## src/rtl/rv32im_bus_arbiter_if.sv

```systemverilog
// Bus bundle between the three RV32IM bus masters, the arbiter and the shared
// slave. The slave modport is the arbiter's view. The master modport is the
// view of the surrounding system: the masters plus the slave device.
interface rv32im_bus_arbiter_if #(
  parameter int XLEN = 32
);
  logic            m0_cyc_i, m0_stb_i, m0_we_i;
  logic            m1_cyc_i, m1_stb_i, m1_we_i;
  logic            m2_cyc_i, m2_stb_i, m2_we_i;
  logic [3:0]      m0_sel_i, m1_sel_i, m2_sel_i;
  logic [XLEN-3:0] m0_adr_i, m1_adr_i, m2_adr_i;
  logic [XLEN-1:0] m0_dat_i, m1_dat_i, m2_dat_i;
  logic            m0_ack_o, m1_ack_o, m2_ack_o;
  logic            m0_err_o, m1_err_o, m2_err_o;
  logic [XLEN-1:0] m_dat_o;
  logic            cyc_o, stb_o, we_o;
  logic [3:0]      sel_o;
  logic [XLEN-3:0] adr_o;
  logic [XLEN-1:0] dat_o;
  logic            ack_i, err_i;
  logic [XLEN-1:0] dat_i;
  logic [2:0]      gnt_o;
  logic            timeout_o;

  modport slave (
    input  m0_cyc_i, m0_stb_i, m0_we_i, m0_sel_i, m0_adr_i, m0_dat_i,
    input  m1_cyc_i, m1_stb_i, m1_we_i, m1_sel_i, m1_adr_i, m1_dat_i,
    input  m2_cyc_i, m2_stb_i, m2_we_i, m2_sel_i, m2_adr_i, m2_dat_i,
    output m0_ack_o, m1_ack_o, m2_ack_o, m0_err_o, m1_err_o, m2_err_o,
    output m_dat_o, cyc_o, stb_o, we_o, sel_o, adr_o, dat_o, gnt_o, timeout_o,
    input  ack_i, err_i, dat_i
  );

  modport master (
    output m0_cyc_i, m0_stb_i, m0_we_i, m0_sel_i, m0_adr_i, m0_dat_i,
    output m1_cyc_i, m1_stb_i, m1_we_i, m1_sel_i, m1_adr_i, m1_dat_i,
    output m2_cyc_i, m2_stb_i, m2_we_i, m2_sel_i, m2_adr_i, m2_dat_i,
    input  m0_ack_o, m1_ack_o, m2_ack_o, m0_err_o, m1_err_o, m2_err_o,
    input  m_dat_o, cyc_o, stb_o, we_o, sel_o, adr_o, dat_o, gnt_o, timeout_o,
    output ack_i, err_i, dat_i
  );
endinterface

```

## src/rtl/rv32im_bus_arbiter.sv

```systemverilog
// Three-master Wishbone-style arbiter: m0 memory unit, m1 prefetch, m2 external.
// Fixed priority m0 > m1 > m2, no preemption, parks on m1 when idle.
// Optional watchdog: define RV32IM_ARB_TIMEOUT_EN to abort stalled strobes
// after TIMEOUT_CYCLES cycles with an err to the owner and a timeout_o pulse.
module rv32im_bus_arbiter #(
  parameter int XLEN           = 32,
  parameter int TIMEOUT_CYCLES = 255
) (
  input logic               clk_i,
  input logic               reset_ni,
  rv32im_bus_arbiter_if.slave bus
);
  localparam logic [0:0] PARKED = 1'b0;
  localparam logic [0:0] OWNED  = 1'b1;
  localparam logic [2:0] PARK_GNT = 3'b010;

  if (TIMEOUT_CYCLES < 1 || TIMEOUT_CYCLES > 65535) begin : g_bad_timeout
    $error("rv32im_bus_arbiter: TIMEOUT_CYCLES out of range 1..65535");
  end

  logic [2:0]                 cyc_v, stb_v, we_v;
  logic [2:0][3:0]            sel_v;
  logic [2:0][XLEN-3:0]       adr_v;
  logic [2:0][XLEN-1:0]       dat_v;
  logic [2:0]                 gnt_q, gnt_d, winner;
  logic [0:0]                 state_q, state_d;
  logic                       own_cyc, own_stb, own_we, stb_live, to_pulse;
  logic [3:0]                 own_sel;
  logic [XLEN-3:0]            own_adr;
  logic [XLEN-1:0]            own_dat;
  logic [2:0]                 ack_v, err_v;

  assign cyc_v = {bus.m2_cyc_i, bus.m1_cyc_i, bus.m0_cyc_i};
  assign stb_v = {bus.m2_stb_i, bus.m1_stb_i, bus.m0_stb_i};
  assign we_v  = {bus.m2_we_i,  bus.m1_we_i,  bus.m0_we_i};
  assign sel_v = {bus.m2_sel_i, bus.m1_sel_i, bus.m0_sel_i};
  assign adr_v = {bus.m2_adr_i, bus.m1_adr_i, bus.m0_adr_i};
  assign dat_v = {bus.m2_dat_i, bus.m1_dat_i, bus.m0_dat_i};

  // Select the granted master's request; nothing from other masters leaks through.
  always_comb begin
    own_cyc = 1'b0;
    own_stb = 1'b0;
    own_we  = 1'b0;
    own_sel = '0;
    own_adr = '0;
    own_dat = '0;
    for (int i = 0; i < 3; i++) begin
      if (gnt_q[i]) begin
        own_cyc = cyc_v[i];
        own_stb = stb_v[i];
        own_we  = we_v[i];
        own_sel = sel_v[i];
        own_adr = adr_v[i];
        own_dat = dat_v[i];
      end
    end
  end

  // Fixed-priority pick among requesters; park on m1 when nobody asks.
  always_comb begin
    if (cyc_v[0])      winner = 3'b001;
    else if (cyc_v[1]) winner = 3'b010;
    else if (cyc_v[2]) winner = 3'b100;
    else               winner = PARK_GNT;
  end

  // Next grant: only re-arbitrate once the owner has released cyc.
  always_comb begin
    gnt_d   = gnt_q;
    state_d = state_q;
    case (state_q)
      PARKED: begin
        // Grant is m1 here, so m1 asking means it already owns the bus.
        if (cyc_v[1]) begin
          state_d = OWNED;
        end else if (|cyc_v) begin
          gnt_d   = winner;
          state_d = OWNED;
        end
      end
      default: begin
        if (!own_cyc) begin
          gnt_d   = winner;
          state_d = (|cyc_v) ? OWNED : PARKED;
        end
      end
    endcase
  end

  // Grant register and FSM state; reset parks on the prefetch unit.
  always_ff @(posedge clk_i or negedge reset_ni) begin
    if (!reset_ni) begin
      gnt_q   <= PARK_GNT;
      state_q <= PARKED;
    end else begin
      gnt_q   <= gnt_d;
      state_q <= state_d;
    end
  end

  // Reset kills the bus immediately, even mid-transaction.
  assign stb_live = reset_ni & own_stb;

`ifdef RV32IM_ARB_TIMEOUT_EN
  logic [15:0] to_cnt_q;
  logic        stalled;

  assign stalled  = stb_live & ~bus.ack_i & ~bus.err_i;
  assign to_pulse = stalled && (to_cnt_q == 16'(TIMEOUT_CYCLES - 1));

  // Count consecutive stalled strobe cycles of the same owner.
  always_ff @(posedge clk_i or negedge reset_ni) begin
    if (!reset_ni)
      to_cnt_q <= '0;
    else if (!stalled || to_pulse || (gnt_d != gnt_q))
      to_cnt_q <= '0;
    else
      to_cnt_q <= to_cnt_q + 16'd1;
  end
`else
  assign to_pulse = 1'b0;
`endif

  assign ack_v = {3{reset_ni & bus.ack_i}} & gnt_q & stb_v;
  assign err_v = {3{reset_ni & (bus.err_i | to_pulse)}} & gnt_q & stb_v;

  assign bus.cyc_o     = reset_ni & own_cyc;
  assign bus.stb_o     = stb_live;
  assign bus.we_o      = stb_live & own_we;
  assign bus.sel_o     = own_sel;
  assign bus.adr_o     = own_adr;
  assign bus.dat_o     = own_dat;
  assign bus.m_dat_o   = bus.dat_i;
  assign bus.gnt_o     = gnt_q;
  assign bus.timeout_o = to_pulse;
  assign bus.m0_ack_o  = ack_v[0];
  assign bus.m1_ack_o  = ack_v[1];
  assign bus.m2_ack_o  = ack_v[2];
  assign bus.m0_err_o  = err_v[0];
  assign bus.m1_err_o  = err_v[1];
  assign bus.m2_err_o  = err_v[2];
endmodule

```

## src/flat_wrapper.sv

```systemverilog
// flat-port wrapper written by rule: the top's interface ports become plain ports
module rv32im_bus_arbiter_flat 
#(
  parameter int XLEN           = 32,
  parameter int TIMEOUT_CYCLES = 255
)
  (clk_i, reset_ni, bus_m0_cyc_i, bus_m0_stb_i, bus_m0_we_i, bus_m0_sel_i, bus_m0_adr_i, bus_m0_dat_i, bus_m1_cyc_i, bus_m1_stb_i, bus_m1_we_i, bus_m1_sel_i, bus_m1_adr_i, bus_m1_dat_i, bus_m2_cyc_i, bus_m2_stb_i, bus_m2_we_i, bus_m2_sel_i, bus_m2_adr_i, bus_m2_dat_i, bus_m0_ack_o, bus_m1_ack_o, bus_m2_ack_o, bus_m0_err_o, bus_m1_err_o, bus_m2_err_o, bus_m_dat_o, bus_cyc_o, bus_stb_o, bus_we_o, bus_sel_o, bus_adr_o, bus_dat_o, bus_gnt_o, bus_timeout_o, bus_ack_i, bus_err_i, bus_dat_i);
  rv32im_bus_arbiter_if #(.XLEN(XLEN)) bus_i ();
  input logic clk_i;
  input logic reset_ni;
  input wire logic [$bits(bus_i.m0_cyc_i)-1:0] bus_m0_cyc_i;
  input wire logic [$bits(bus_i.m0_stb_i)-1:0] bus_m0_stb_i;
  input wire logic [$bits(bus_i.m0_we_i)-1:0] bus_m0_we_i;
  input wire logic [$bits(bus_i.m0_sel_i)-1:0] bus_m0_sel_i;
  input wire logic [$bits(bus_i.m0_adr_i)-1:0] bus_m0_adr_i;
  input wire logic [$bits(bus_i.m0_dat_i)-1:0] bus_m0_dat_i;
  input wire logic [$bits(bus_i.m1_cyc_i)-1:0] bus_m1_cyc_i;
  input wire logic [$bits(bus_i.m1_stb_i)-1:0] bus_m1_stb_i;
  input wire logic [$bits(bus_i.m1_we_i)-1:0] bus_m1_we_i;
  input wire logic [$bits(bus_i.m1_sel_i)-1:0] bus_m1_sel_i;
  input wire logic [$bits(bus_i.m1_adr_i)-1:0] bus_m1_adr_i;
  input wire logic [$bits(bus_i.m1_dat_i)-1:0] bus_m1_dat_i;
  input wire logic [$bits(bus_i.m2_cyc_i)-1:0] bus_m2_cyc_i;
  input wire logic [$bits(bus_i.m2_stb_i)-1:0] bus_m2_stb_i;
  input wire logic [$bits(bus_i.m2_we_i)-1:0] bus_m2_we_i;
  input wire logic [$bits(bus_i.m2_sel_i)-1:0] bus_m2_sel_i;
  input wire logic [$bits(bus_i.m2_adr_i)-1:0] bus_m2_adr_i;
  input wire logic [$bits(bus_i.m2_dat_i)-1:0] bus_m2_dat_i;
  output wire logic [$bits(bus_i.m0_ack_o)-1:0] bus_m0_ack_o;
  output wire logic [$bits(bus_i.m1_ack_o)-1:0] bus_m1_ack_o;
  output wire logic [$bits(bus_i.m2_ack_o)-1:0] bus_m2_ack_o;
  output wire logic [$bits(bus_i.m0_err_o)-1:0] bus_m0_err_o;
  output wire logic [$bits(bus_i.m1_err_o)-1:0] bus_m1_err_o;
  output wire logic [$bits(bus_i.m2_err_o)-1:0] bus_m2_err_o;
  output wire logic [$bits(bus_i.m_dat_o)-1:0] bus_m_dat_o;
  output wire logic [$bits(bus_i.cyc_o)-1:0] bus_cyc_o;
  output wire logic [$bits(bus_i.stb_o)-1:0] bus_stb_o;
  output wire logic [$bits(bus_i.we_o)-1:0] bus_we_o;
  output wire logic [$bits(bus_i.sel_o)-1:0] bus_sel_o;
  output wire logic [$bits(bus_i.adr_o)-1:0] bus_adr_o;
  output wire logic [$bits(bus_i.dat_o)-1:0] bus_dat_o;
  output wire logic [$bits(bus_i.gnt_o)-1:0] bus_gnt_o;
  output wire logic [$bits(bus_i.timeout_o)-1:0] bus_timeout_o;
  input wire logic [$bits(bus_i.ack_i)-1:0] bus_ack_i;
  input wire logic [$bits(bus_i.err_i)-1:0] bus_err_i;
  input wire logic [$bits(bus_i.dat_i)-1:0] bus_dat_i;
  assign bus_i.m0_cyc_i = bus_m0_cyc_i;
  assign bus_i.m0_stb_i = bus_m0_stb_i;
  assign bus_i.m0_we_i = bus_m0_we_i;
  assign bus_i.m0_sel_i = bus_m0_sel_i;
  assign bus_i.m0_adr_i = bus_m0_adr_i;
  assign bus_i.m0_dat_i = bus_m0_dat_i;
  assign bus_i.m1_cyc_i = bus_m1_cyc_i;
  assign bus_i.m1_stb_i = bus_m1_stb_i;
  assign bus_i.m1_we_i = bus_m1_we_i;
  assign bus_i.m1_sel_i = bus_m1_sel_i;
  assign bus_i.m1_adr_i = bus_m1_adr_i;
  assign bus_i.m1_dat_i = bus_m1_dat_i;
  assign bus_i.m2_cyc_i = bus_m2_cyc_i;
  assign bus_i.m2_stb_i = bus_m2_stb_i;
  assign bus_i.m2_we_i = bus_m2_we_i;
  assign bus_i.m2_sel_i = bus_m2_sel_i;
  assign bus_i.m2_adr_i = bus_m2_adr_i;
  assign bus_i.m2_dat_i = bus_m2_dat_i;
  assign bus_m0_ack_o = bus_i.m0_ack_o;
  assign bus_m1_ack_o = bus_i.m1_ack_o;
  assign bus_m2_ack_o = bus_i.m2_ack_o;
  assign bus_m0_err_o = bus_i.m0_err_o;
  assign bus_m1_err_o = bus_i.m1_err_o;
  assign bus_m2_err_o = bus_i.m2_err_o;
  assign bus_m_dat_o = bus_i.m_dat_o;
  assign bus_cyc_o = bus_i.cyc_o;
  assign bus_stb_o = bus_i.stb_o;
  assign bus_we_o = bus_i.we_o;
  assign bus_sel_o = bus_i.sel_o;
  assign bus_adr_o = bus_i.adr_o;
  assign bus_dat_o = bus_i.dat_o;
  assign bus_gnt_o = bus_i.gnt_o;
  assign bus_timeout_o = bus_i.timeout_o;
  assign bus_i.ack_i = bus_ack_i;
  assign bus_i.err_i = bus_err_i;
  assign bus_i.dat_i = bus_dat_i;
  rv32im_bus_arbiter #(.XLEN(XLEN), .TIMEOUT_CYCLES(TIMEOUT_CYCLES)) u_core (.clk_i(clk_i), .reset_ni(reset_ni), .bus(bus_i));
endmodule
```

## config.mk

```make
export PLATFORM = asap7
export DESIGN_NAME = rv32im_bus_arbiter_flat
export DESIGN_NICKNAME = d
export VERILOG_FILES = /design/src/rtl/rv32im_bus_arbiter_if.sv /design/src/rtl/rv32im_bus_arbiter.sv /design/src/flat_wrapper.sv
export SDC_FILE = /design/constraint.sdc
export NUM_CORES = 1
export LEC_CHECK = 0
export BUFFER_PORTS_ARGS = -buffer_cell BUFx2_ASAP7_75t_R
export CAP_MARGIN = 20
export CORE_ASPECT_RATIO = 1.75
export CORE_MARGIN = 1
export CORE_UTILIZATION = 37
export CORNER = BC
export CTS_CLUSTER_SIZE = 28
export DETAILED_ROUTE_END_ITERATION = 8
export PLACE_DENSITY_LB_ADDON = 0.05
export SLEW_MARGIN = 20
export SYNTH_ARGS = -nofsm -noshare
export SYNTH_HDL_FRONTEND = slang
export SYNTH_SLANG_ARGS = --single-unit
```

## constraint.sdc

```tcl
# times in ps, capacitances in fF
create_clock -name clk_i -period 390 [get_ports clk_i]
set_clock_uncertainty 5 [all_clocks]
set_input_delay 78 -clock clk_i [delete_from_list [all_inputs] [get_ports clk_i]]
set_output_delay 78 -clock clk_i [all_outputs]
set_load 2 [all_outputs]
```

==> results of run 1 <==
## kinds of logic after synthesis
group / count (synthesis) / share of synthesized area
AOI/OAI and AO/OA: 146 / 0.527
and+or+nand+nor: 88 / 0.229
buffers and inverters: 82 / 0.197
DFF: 4 / 0.0444
other: 2 / 0.00256
## report_power, final
| group | switching, mW | internal [mW] |
|---|---|---|
| Clock | 0.00607 | 0.0182 |
| Sequential | 0.00150 | 0.0154 |
| Combinational | 0.153 | 0.204 |
| Total | 0.161 | 0.238 |
## per-layer routing
metal,part of all wire,vias up,track usage
M7,0,-,0
M6,0.0021,0,0.00475
M5,0.13,14,0.0889
M4,0.16,178,0.0818
M3,0.37,396,0.191
M2,0.33,2134,0.232
M1,-,1638,-
## registers in the layout, indices dropped and copies added (netlist names)
signal and cells:
u_core.bus.gnt_o 3, u_core.state_q 1
## placed cells by master (no fill, tap or decap)
cell type	n
TIELOx1	1
AND3x1	7
OA211x2	4
TIEHIx1	4
INVx1	5
OA33x2	1
OA21x2	70
AO21x1	1
OR2x2	2
AO221x1	68
AO21x2	1
OR4x1	1
AND4x1	7
INVx3	1
BUFx3	5
OAI21x1	1
OR3x1	1
NOR2x1	2
BUFx2	288
INVx2	1
AND2x2	68
DFFASRHQNx1	4
BUFx4	3
## layout make-up
class	count	area share
flip-flops and latches	4	0.0290
multi-input cells	234	0.493
tie cells	5	0.00418
well taps	92	0.0513
inverters	7	0.00669
repair buffers	293	0.410
clock buffers	3	0.00585
## worst max-delay path, stage by stage (launching register included)
cell	delay, ps
DFFASRHQNx1	44
INVx2	36
BUFx3	46
AO221x1	24
OA21x2	16
BUFx2	16
## metrics by stage
step | cell area, µm² | cells | hold slack (ps) | total power [mW]
finish | 52.3 | 638 | 40.2 | 0.399
global route | 52.3 | 638 | 39.9 | 0.415
CTS | 52.3 | 638 | 40.5 | 0.400
detailed placement | 52.0 | 635 | 62.8 | 0.375
global placement | 52.0 | 635 | 62.1 | 0.374
floorplan | 34.3 | 325 | 47.2 | 0.288
## path summary, 6_finish.rpt
path                                       endpoint  slack, ps  depth (start not counted)
worst min-delay path                 u_core.state_q         40                          1
worst min register to register  u_core.bus.gnt_o[0]         63                          2
worst max register to register  u_core.bus.gnt_o[0]        180                          4
min in group clk_i              u_core.bus.gnt_o[0]         63                          2
worst max-delay path                  bus_adr_o[23]         71                          5
max in group asynchronous       u_core.bus.gnt_o[1]        316                          1
==> summary.txt, run 1 <==
Route
  • DR iter-0 viols: 126
  • Via density: 6.83
  • WL M2: 469 µm
  • Routed wire length: 1430 µm
  • M3 WL post-DR: 534 µm
  • Total number of vias: 4,360
  • Initial DRT Pass Iterations: 4
  • Drt wl/cell: 2.24 µm
  • M4 wire length: 233 µm
  • Antenna Nets Post-Route: 0
  • DRC viols: 0

Clock tree
  • Clk sinks: 4
  • Clock Tree Root: BUFx4
  • CTS tree: built
  • Hold_buf cts: 0
  • CTS buffer count: 3
  • H-tree depth: 1
  • Clock transition at path regs: 7 ps
  • Worst skew pair latency: 33 ps
  • CTS resizes: 0
  • Post-CTS Setup Bufs: 0
  • CTS Buffer Depth: 2

STA
  • Period utilization: 0.817
  • Rel. slew slack: 0.598
  • Fin crit period: 319 ps
  • Final worst slack: 71.2 ps
  • Pins Over Slew Limit: 0
  • RSZ-0062 raised after global routing: false
  • Final Hold Vio Count: 0
  • Setup-failing EPs final: 0
  • Peak Freq: 3140 MHz
  • Slew at the pin closest to its max-slew limit: 129 ps
  • Setup tns final: 0 ps

GRT
  • Vias in the first global route: 4,185
  • Tot GR Track Use: 0.119
  • Grt total ovfl: 0
  • First-pass GRT wire length: 2100 µm
  • Pin count of the biggest net entering global routing: 76

Logic synthesis
  • Post-synth top cells: OA21x2 (70), AND2x2 (68), AO221x1 (68)
  • Post-synth top area share: 0.290
  • Unique cell type count in the Yosys netlist: 23
  • Post-Syn Area: 34.1 µm²
  • Post-synth ARST share: 1.00
  • Largest cells by area after synthesis: AO221x1 (29%), OA21x2 (21%), AND2x2 (17%)
  • Ys Warns: 1
  • Synth area leader: AO221x1
  • Most common cell in the netlist: OA21x2
  • Register area share after synthesis: 0.0444
  • Top FF cell, synth: DFFASRHQNx1
  • Syn_area_per_cell: 0.106 µm²
  • Synthesized instance count: 322
  • Register bit total from synthesis: 4

Job
  • Max-cap check violation count: 0

Floorplan
  • Core area: 89.2 µm²
  • DIE HEIGHT: 14.7 µm
  • Die area: 136 µm²
  • Boundary Pins: 354
  • Starting density of the core: 0.383
  • Cell row count: 46
  • Chip Width: 9.26 µm

Pwr
  • VDD IR max: 2.22 mV
  • Static Leak: 29.0 nW
  • Pwr per Cell Area: 7630 nW/µm²

Critical path
  • CP Capture Type: output port
  • Worst Path Arrival: 236 ps
  • Critical path startpoint category: flip-flop
  • CP Launch Point: u_core.bus.gnt_o[2]
  • Reg-to-reg startpoint: u_core.bus.gnt_o[2]
  • Kind of critical path: reg -> out
  • CP Data Required Time: 307 ps
  • Crit Path Max Fanout: 42

Finish
  • Area Overhead vs Synth: 53.2%
  • Fillers: 570
  • # nets final: 791
  • Ratio of cells with drive above 1 in the final layout: 0.813
  • FF/Latch Area: 1.52 µm²
  • Final Util: 0.586
  • Multi-input gate area: 25.8 µm²
  • Antenna cells: 0

Place
  • Placed wire-length estimate: 1150 µm
  • Dpl ws: 109 ps
  • Number of port buffers: 288
  • Routability congestion estimate: 0.592

Outcome
  • Outcome: completed

Hold path
  • Hold Crit Class: in -> async
No activity file was read; power rests on OpenSTA's default activity.
==> run 2, diff against run 1 <==
--- a/config.mk
+++ b/config.mk
@@ -9,7 +9,7 @@
 export CAP_MARGIN = 20
 export CORE_ASPECT_RATIO = 1.75
 export CORE_MARGIN = 1
-export CORE_UTILIZATION = 37
+export CORE_UTILIZATION = 35
 export CORNER = BC
 export CTS_CLUSTER_SIZE = 28
 export DETAILED_ROUTE_END_ITERATION = 8
==> constraint.sdc (replaced) <==
# times in ps, capacitances in fF
create_clock -name clk_i -period 310 [get_ports clk_i]
set_clock_uncertainty 5 [all_clocks]
set_input_delay 62 -clock clk_i [delete_from_list [all_inputs] [get_ports clk_i]]
set_output_delay 62 -clock clk_i [all_outputs]
set_load 2 [all_outputs]
==> run 2 against run 1 <==
Net effect: clock power rose by 28%; via count down 1.7%; hold slack got worse by 17 ps; combinational power up 28%; critical path depth unchanged; cell count increased by 1.4%; count of clock-buffer cells in the layout unchanged; worst setup slack got worse by 44 ps; largest power group unchanged; routed wire length is 0.56% lower.
==> summary.txt, run 2 (same netlist as run 1, synthesis figures left out) <==
Pwr
  • Pint: 0.305 mW (+28%)
  • VDD IR max: 1.85 mV (-17%)
  • Pwr per Cell Area: 9600 nW/µm² (+26%)
  • Power share of the combinational group: 0.897 (about the same)
  • Static Leak: 29.7 nW (+2.3%)
  • Clock power share: 0.061 (about the same)
  • Switching fraction of total power: 0.403 (-0.000659)
  • Reg power frac: 0.042 (about the same)
  • Switching power: 0.205 mW (+28%)

Floorplan
  • Boundary Pins: 354 (unchanged)
  • Core area: 95.9 µm² (+7.5%)
  • DIE HEIGHT: 15.1 µm (+2.4%)
  • Die area: 143 µm² (+4.7%)
  • Chip Width: 9.46 µm (+2.2%)
  • Starting density of the core: 0.356 (-0.0267)
  • Cell row count: 48 (+4.3%)

Route
  • M4 wire length: 254 µm (+9.0%)
  • Antenna Nets Post-Route: 0 (unchanged)
  • Initial DRT Pass Iterations: 4 (unchanged)
  • Total number of vias: 4,285 (-1.7%)
  • DR iter-0 viols: 133 (+5.6%)
  • DRC viols: 0 (unchanged)
  • Drt wl/cell: 2.19 µm (-1.9%)
  • WL M2: 446 µm (-4.9%)
  • Routed wire length: 1420 µm (-0.56%)
  • M3 WL post-DR: 519 µm (-2.8%)
  • Via density: 6.62 (-3.1%)

Place
  • Number of port buffers: 288 (unchanged)
  • Post-DP Area: 52.8 µm² (+1.6%)
  • Routability congestion estimate: 0.591 (-0.20%)
  • Placed wire-length estimate: 1170 µm (+2.3%)

Clock tree
  • Hold_buf cts: 0 (unchanged)
  • CTS buffer count: 3 (unchanged)
  • Post-CTS Setup Bufs: 0 (unchanged)
  • Clock transition at path regs: 8 ps (about the same)
  • Clk sinks: 4 (unchanged)
  • Clock Tree Root: BUFx4
  • Worst skew pair latency: 33 ps (about the same)
  • CTS tree: built
  • CTS resizes: 0 (unchanged)
  • H-tree depth: 1 (unchanged)
  • CTS Buffer Depth: 2 (unchanged)

Critical path
  • Slowest-stage cell, CP: DFFASRHQNx1
  • CP Data Required Time: 243 ps (-64 ps)
  • Kind of critical path: reg -> out
  • Worst path max stage delay: 44 ps (-2 ps)
  • Critical path startpoint category: flip-flop
  • CP cell instances: INVx2 > BUFx6f > AO221x1 > OA21x2 > BUFx2
  • WP buf/inv: 3 (unchanged)
  • Register-to-register setup slack: 108 ps (-72 ps)
  • Crit Path Max Fanout: 37 (-12%)
  • Worst Path Arrival: 215 ps (-20 ps)
  • CP Capture Type: output port
  • CP top delay family: buffers and inverters

STA
  • Slew at the pin closest to its max-slew limit: 148 ps (+19.1 ps)
  • Period utilization: 0.911
  • Setup-failing EPs final: 0 (unchanged)
  • RSZ-0062 raised after global routing: false
  • Final Hold Vio Count: 0 (unchanged)
  • Peak Freq: 3540 MHz
  • Pins Over Slew Limit: 0 (unchanged)
  • Rel. slew slack: 0.538 (-0.0598)
  • Fin crit period: 282 ps
  • Setup tns final: 0 ps (unchanged)

Finish
  • Antenna cells: 0 (unchanged)
  • # nets final: 796 (+0.63%)
  • Most frequent cells in the layout: BUFx2 (288), OA21x2 (70), AND2x2 (68), AO221x1 (68)
  • Ratio of cells with drive above 1 in the final layout: 0.815 (+0.00170)
  • Area Overhead vs Synth: 55.7%
  • Commonest non-fill, non-tap cell in the layout: BUFx2
  • Largest register FFs: 3 (unchanged)
  • Design area: 53.1 µm² (+1.6%)

GRT
  • Pin count of the biggest net entering global routing: 74 (-2.6%)
  • Grt total ovfl: 0 (unchanged)
  • Tot GR Track Use: 0.113 (-0.00578)
  • Vias in the first global route: 4,192 (+0.17%)
  • First-pass GRT wire length: 2100 µm (about the same)

Outcome
  • Outcome: completed

Job
  • Max-cap check violation count: 0 (unchanged)

Hold path
  • Hold Crit Class: in -> async
run 2: cell count changes in the layout (fill, tap and decap cells not counted), sizes merged:
cell | before | now
BUF | 296 | 301
run 2: cell type report:
cell class	instances	area [µm²]
repair buffers	298	22.2
fillers	597	42.7
tie cells	5	0.219
multi-input cells	234	25.8
flip-flops and latches	4	1.52
inverters	7	0.350
clock buffers	3	0.306
well taps	96	2.80
run 2: worst register-to-register path: cells and delay by family (launching register included):
| family | cells | stage delay [ps] |
|---|---|---|
| buffers and inverters | 1 | 50 |
| AND/OR/NAND/NOR | 1 | 24 |
| flip-flops | 1 | 44 |
| AO/OA/AOI/OAI | 2 | 75 |
run 2: power by group through the flow:
stage                     registers (mW)  logic, mW  clock network, mW
after floorplan                   0.0208      0.341                  0
after CTS                         0.0215      0.461             0.0314
final                             0.0215      0.457             0.0311
after global routing              0.0216      0.476             0.0324
after detailed placement          0.0217      0.459                  0
after global placement            0.0217      0.458                  0
run 2: per-layer routing:
metal	global-route usage	share of wire	vias to the layer above
M1	-	-	1648
M2	0.216	0.31	2040
M3	0.180	0.37	407
M4	0.0786	0.18	168
M5	0.0869	0.13	22
M6	0.0116	0.0085	0
M7	0	0	-
run 2: worst paths after layout:
check / from / endpoint / cells after the start
max reg2reg: u_core.bus.gnt_o[2] / u_core.bus.gnt_o[0] / 4
min: reset_ni / u_core.state_q / 1
max in group asynchronous: reset_ni / u_core.bus.gnt_o[1] / 1
max: u_core.bus.gnt_o[2] / bus_adr_o[28] / 5
min in group clk_i: bus_m1_cyc_i / u_core.bus.gnt_o[2] / 3
min reg2reg: u_core.state_q / u_core.bus.gnt_o[2] / 3
run 2: metrics by stage:
step | setup slack [ps] | total power, mW | std cells | util | hold slack [ps]
6_report | 27.7 | 0.510 | 647 | 0.554 | 23.5
3_3_place_gp | 68.0 | 0.480 | 644 | 0.551 | 61.5
3_5_place_dp | 69.7 | 0.481 | 644 | 0.551 | 61.4
5_1_grt | 24.1 | 0.531 | 647 | 0.554 | 23.6
4_1_cts | 33.9 | 0.514 | 647 | 0.554 | 23.5
2_1_floorplan | 101 | 0.362 | 325 | - | 31.2
==> run 3, diff against run 2 <==
--- a/config.mk
+++ b/config.mk
@@ -7,7 +7,7 @@
 export LEC_CHECK = 0
 export BUFFER_PORTS_ARGS = -buffer_cell BUFx2_ASAP7_75t_R
 export CAP_MARGIN = 20
-export CORE_ASPECT_RATIO = 1.75
+export CORE_ASPECT_RATIO = 0.5
 export CORE_MARGIN = 1
 export CORE_UTILIZATION = 35
 export CORNER = BC
==> run 3 against run 2 <==
Net effect: sequential share of layout area up 0.10 points; count of clock-buffer cells in the layout stayed put; total power decreased by 1.7%; die area rose by 0.61%; worst setup slack lost 24 ps.
==> summary.txt, run 3 (same netlist as run 1, synthesis figures left out) <==
Finish
  • Ratio of cells with drive above 1 in the final layout: 0.814 (-0.00101)
  • Largest register FFs: 3 (unchanged)
  • FF/Latch Area: 1.52 µm² (unchanged)
  • Area Overhead vs Synth: 50.3%
  • Most frequent cells in the layout: BUFx2 (288), OA21x2 (70), AND2x2 (68), AO221x1 (68)
  • # nets final: 793 (-0.38%)
  • Multi-input gate area: 25.8 µm² (unchanged)
  • Commonest non-fill, non-tap cell in the layout: BUFx2
  • Final Util: 0.546 (-0.00871)
  • Antenna cells: 0 (unchanged)
  • Fillers: 587 (-1.7%)

STA
  • RSZ-0062 raised after global routing: false
  • Fin crit period: 306 ps (+23.6 ps)
  • Hold slack: 24.0 ps (+0.469 ps)
  • Period utilization: 0.987 (+0.0761)
  • Pins Over Slew Limit: 0 (unchanged)
  • Setup tns final: 0 ps (unchanged)
  • Final Hold Vio Count: 0 (unchanged)
  • Peak Freq: 3270 MHz (-7.7%)
  • Slew at the pin closest to its max-slew limit: 167 ps (+19.3 ps)
  • Rel. slew slack: 0.478 (-0.0602)
  • Setup-failing EPs final: 0 (unchanged)
  • Final worst slack: 4.13 ps (-23.6 ps)

Route
  • Via density: 7.22 (+9.0%)
  • M3 WL post-DR: 513 µm (-1.2%)
  • M4 wire length: 235 µm (-7.5%)
  • Initial DRT Pass Iterations: 4 (unchanged)
  • Drt wl/cell: 2.33 µm (+6.1%)
  • WL M2: 410 µm (-8.1%)
  • DR iter-0 viols: 87 (-35%)
  • DRC viols: 0 (unchanged)
  • Antenna Nets Post-Route: 0 (unchanged)
  • Total number of vias: 4,316 (+0.72%)
  • Routed wire length: 1390 µm (-2.0%)

Critical path
  • CP Capture Type: output port
  • Worst Path Arrival: 239 ps (+24 ps)
  • CP Data Required Time: 243 ps (about the same)
  • Critical path startpoint category: flip-flop
  • Kind of critical path: reg -> out
  • Crit Path Max Fanout: 75 (+100%)

Clock tree
  • Hold_buf cts: 0 (unchanged)
  • Post-CTS Setup Bufs: 0 (unchanged)
  • Clock Tree Root: BUFx4
  • CTS tree: built
  • CTS buffer count: 3 (unchanged)
  • Clk sinks: 4 (unchanged)
  • Clock transition at path regs: 8 ps (about the same)
  • CTS resizes: 0 (unchanged)
  • H-tree depth: 1 (unchanged)
  • Worst skew pair latency: 33 ps (about the same)
  • CTS Buffer Depth: 2 (unchanged)

Floorplan
  • DIE HEIGHT: 8.98 µm (-40%)
  • Cell row count: 25 (-48%)
  • Die area: 143 µm² (+0.61%)
  • Chip Width: 16.0 µm (+69%)
  • Core area: 94.0 µm² (-1.9%)
  • Boundary Pins: 354 (unchanged)
  • Starting density of the core: 0.363 (+0.00695)

Job
  • Max-cap check violation count: 0 (unchanged)

GRT
  • Vias in the first global route: 4,205 (+0.31%)
  • Pin count of the biggest net entering global routing: 76 (+2.7%)
  • Tot GR Track Use: 0.111 (-0.00210)
  • Grt total ovfl: 0 (unchanged)
  • First-pass GRT wire length: 2080 µm (-0.67%)

Outcome
  • Outcome: completed

Place
  • Dpl ws: 59.9 ps (-9.77 ps)
  • Routability congestion estimate: 0.602 (+1.8%)
  • Number of port buffers: 288 (unchanged)
  • Placed wire-length estimate: 1130 µm (-3.8%)

Hold path
  • Hold Crit Class: in -> async

Pwr
  • Pwr per Cell Area: 9770 nW/µm² (+1.8%)
  • Static Leak: 29.2 nW (-1.6%)
  • VDD IR max: 2.11 mV (+14%)
run 3: cell count changes in the layout (fill, tap and decap cells not counted), sizes merged:
| cell | change |
|---|---|
| BUF | -3 |
run 3: cell type report:
type,instances,area share
clock buffers,3,0.00597
flip-flops and latches,4,0.0296
tie cells,5,0.00426
multi-input cells,234,0.503
well taps,50,0.0284
inverters,7,0.00682
repair buffers,295,0.422
run 3: final timing paths:
kind | startpoint | slack, ps | cells past startpoint | to
setup / recovery | u_core.bus.gnt_o[1] | 4 | 4 | bus_adr_o[29]
hold / removal | reset_ni | 24 | 1 | u_core.bus.gnt_o[2]
setup reg to reg | u_core.bus.gnt_o[2] | 100 | 4 | u_core.bus.gnt_o[0]
hold reg to reg | u_core.state_q | 64 | 3 | u_core.bus.gnt_o[2]
max in group asynchronous | reset_ni | 254 | 1 | u_core.bus.gnt_o[1]
min in group clk_i | bus_m1_cyc_i | 49 | 3 | u_core.bus.gnt_o[2]
run 3: critical path, stage by stage, from the launching register on:
cell,delay [ps]
DFFASRHQNx1,49
INVx3,37
AO221x1,47
OA21x2,16
BUFx2,16
run 3: per-stage QoR:
stage | power (mW) | instances | instance area [µm²]
floorplan | 0.362 | 325 | 34.3
detailed placement | 0.472 | 595 | 51.0
finish | 0.501 | 598 | 51.3
CTS | 0.503 | 598 | 51.3
global route | 0.522 | 598 | 51.3
global placement | 0.472 | 595 | 51.0
run 3: report_power, final:
part | total, mW | internal [mW] | switching [mW]
combinational | 0.449 | 0.257 | 0.192
sequential | 0.0214 | 0.0193 | 0.00206
clock | 0.0307 | 0.0229 | 0.00782
run 3: routing by layer:
metal / share of wire / GRT usage / up-vias
M7: 0.0014 / 0.00170 / -
M6: 0.00072 / 0.00132 / 2
M5: 0.16 / 0.0988 / 2
M4: 0.17 / 0.0768 / 236
M3: 0.37 / 0.178 / 400
M2: 0.29 / 0.201 / 2034
M1: - / - / 1642
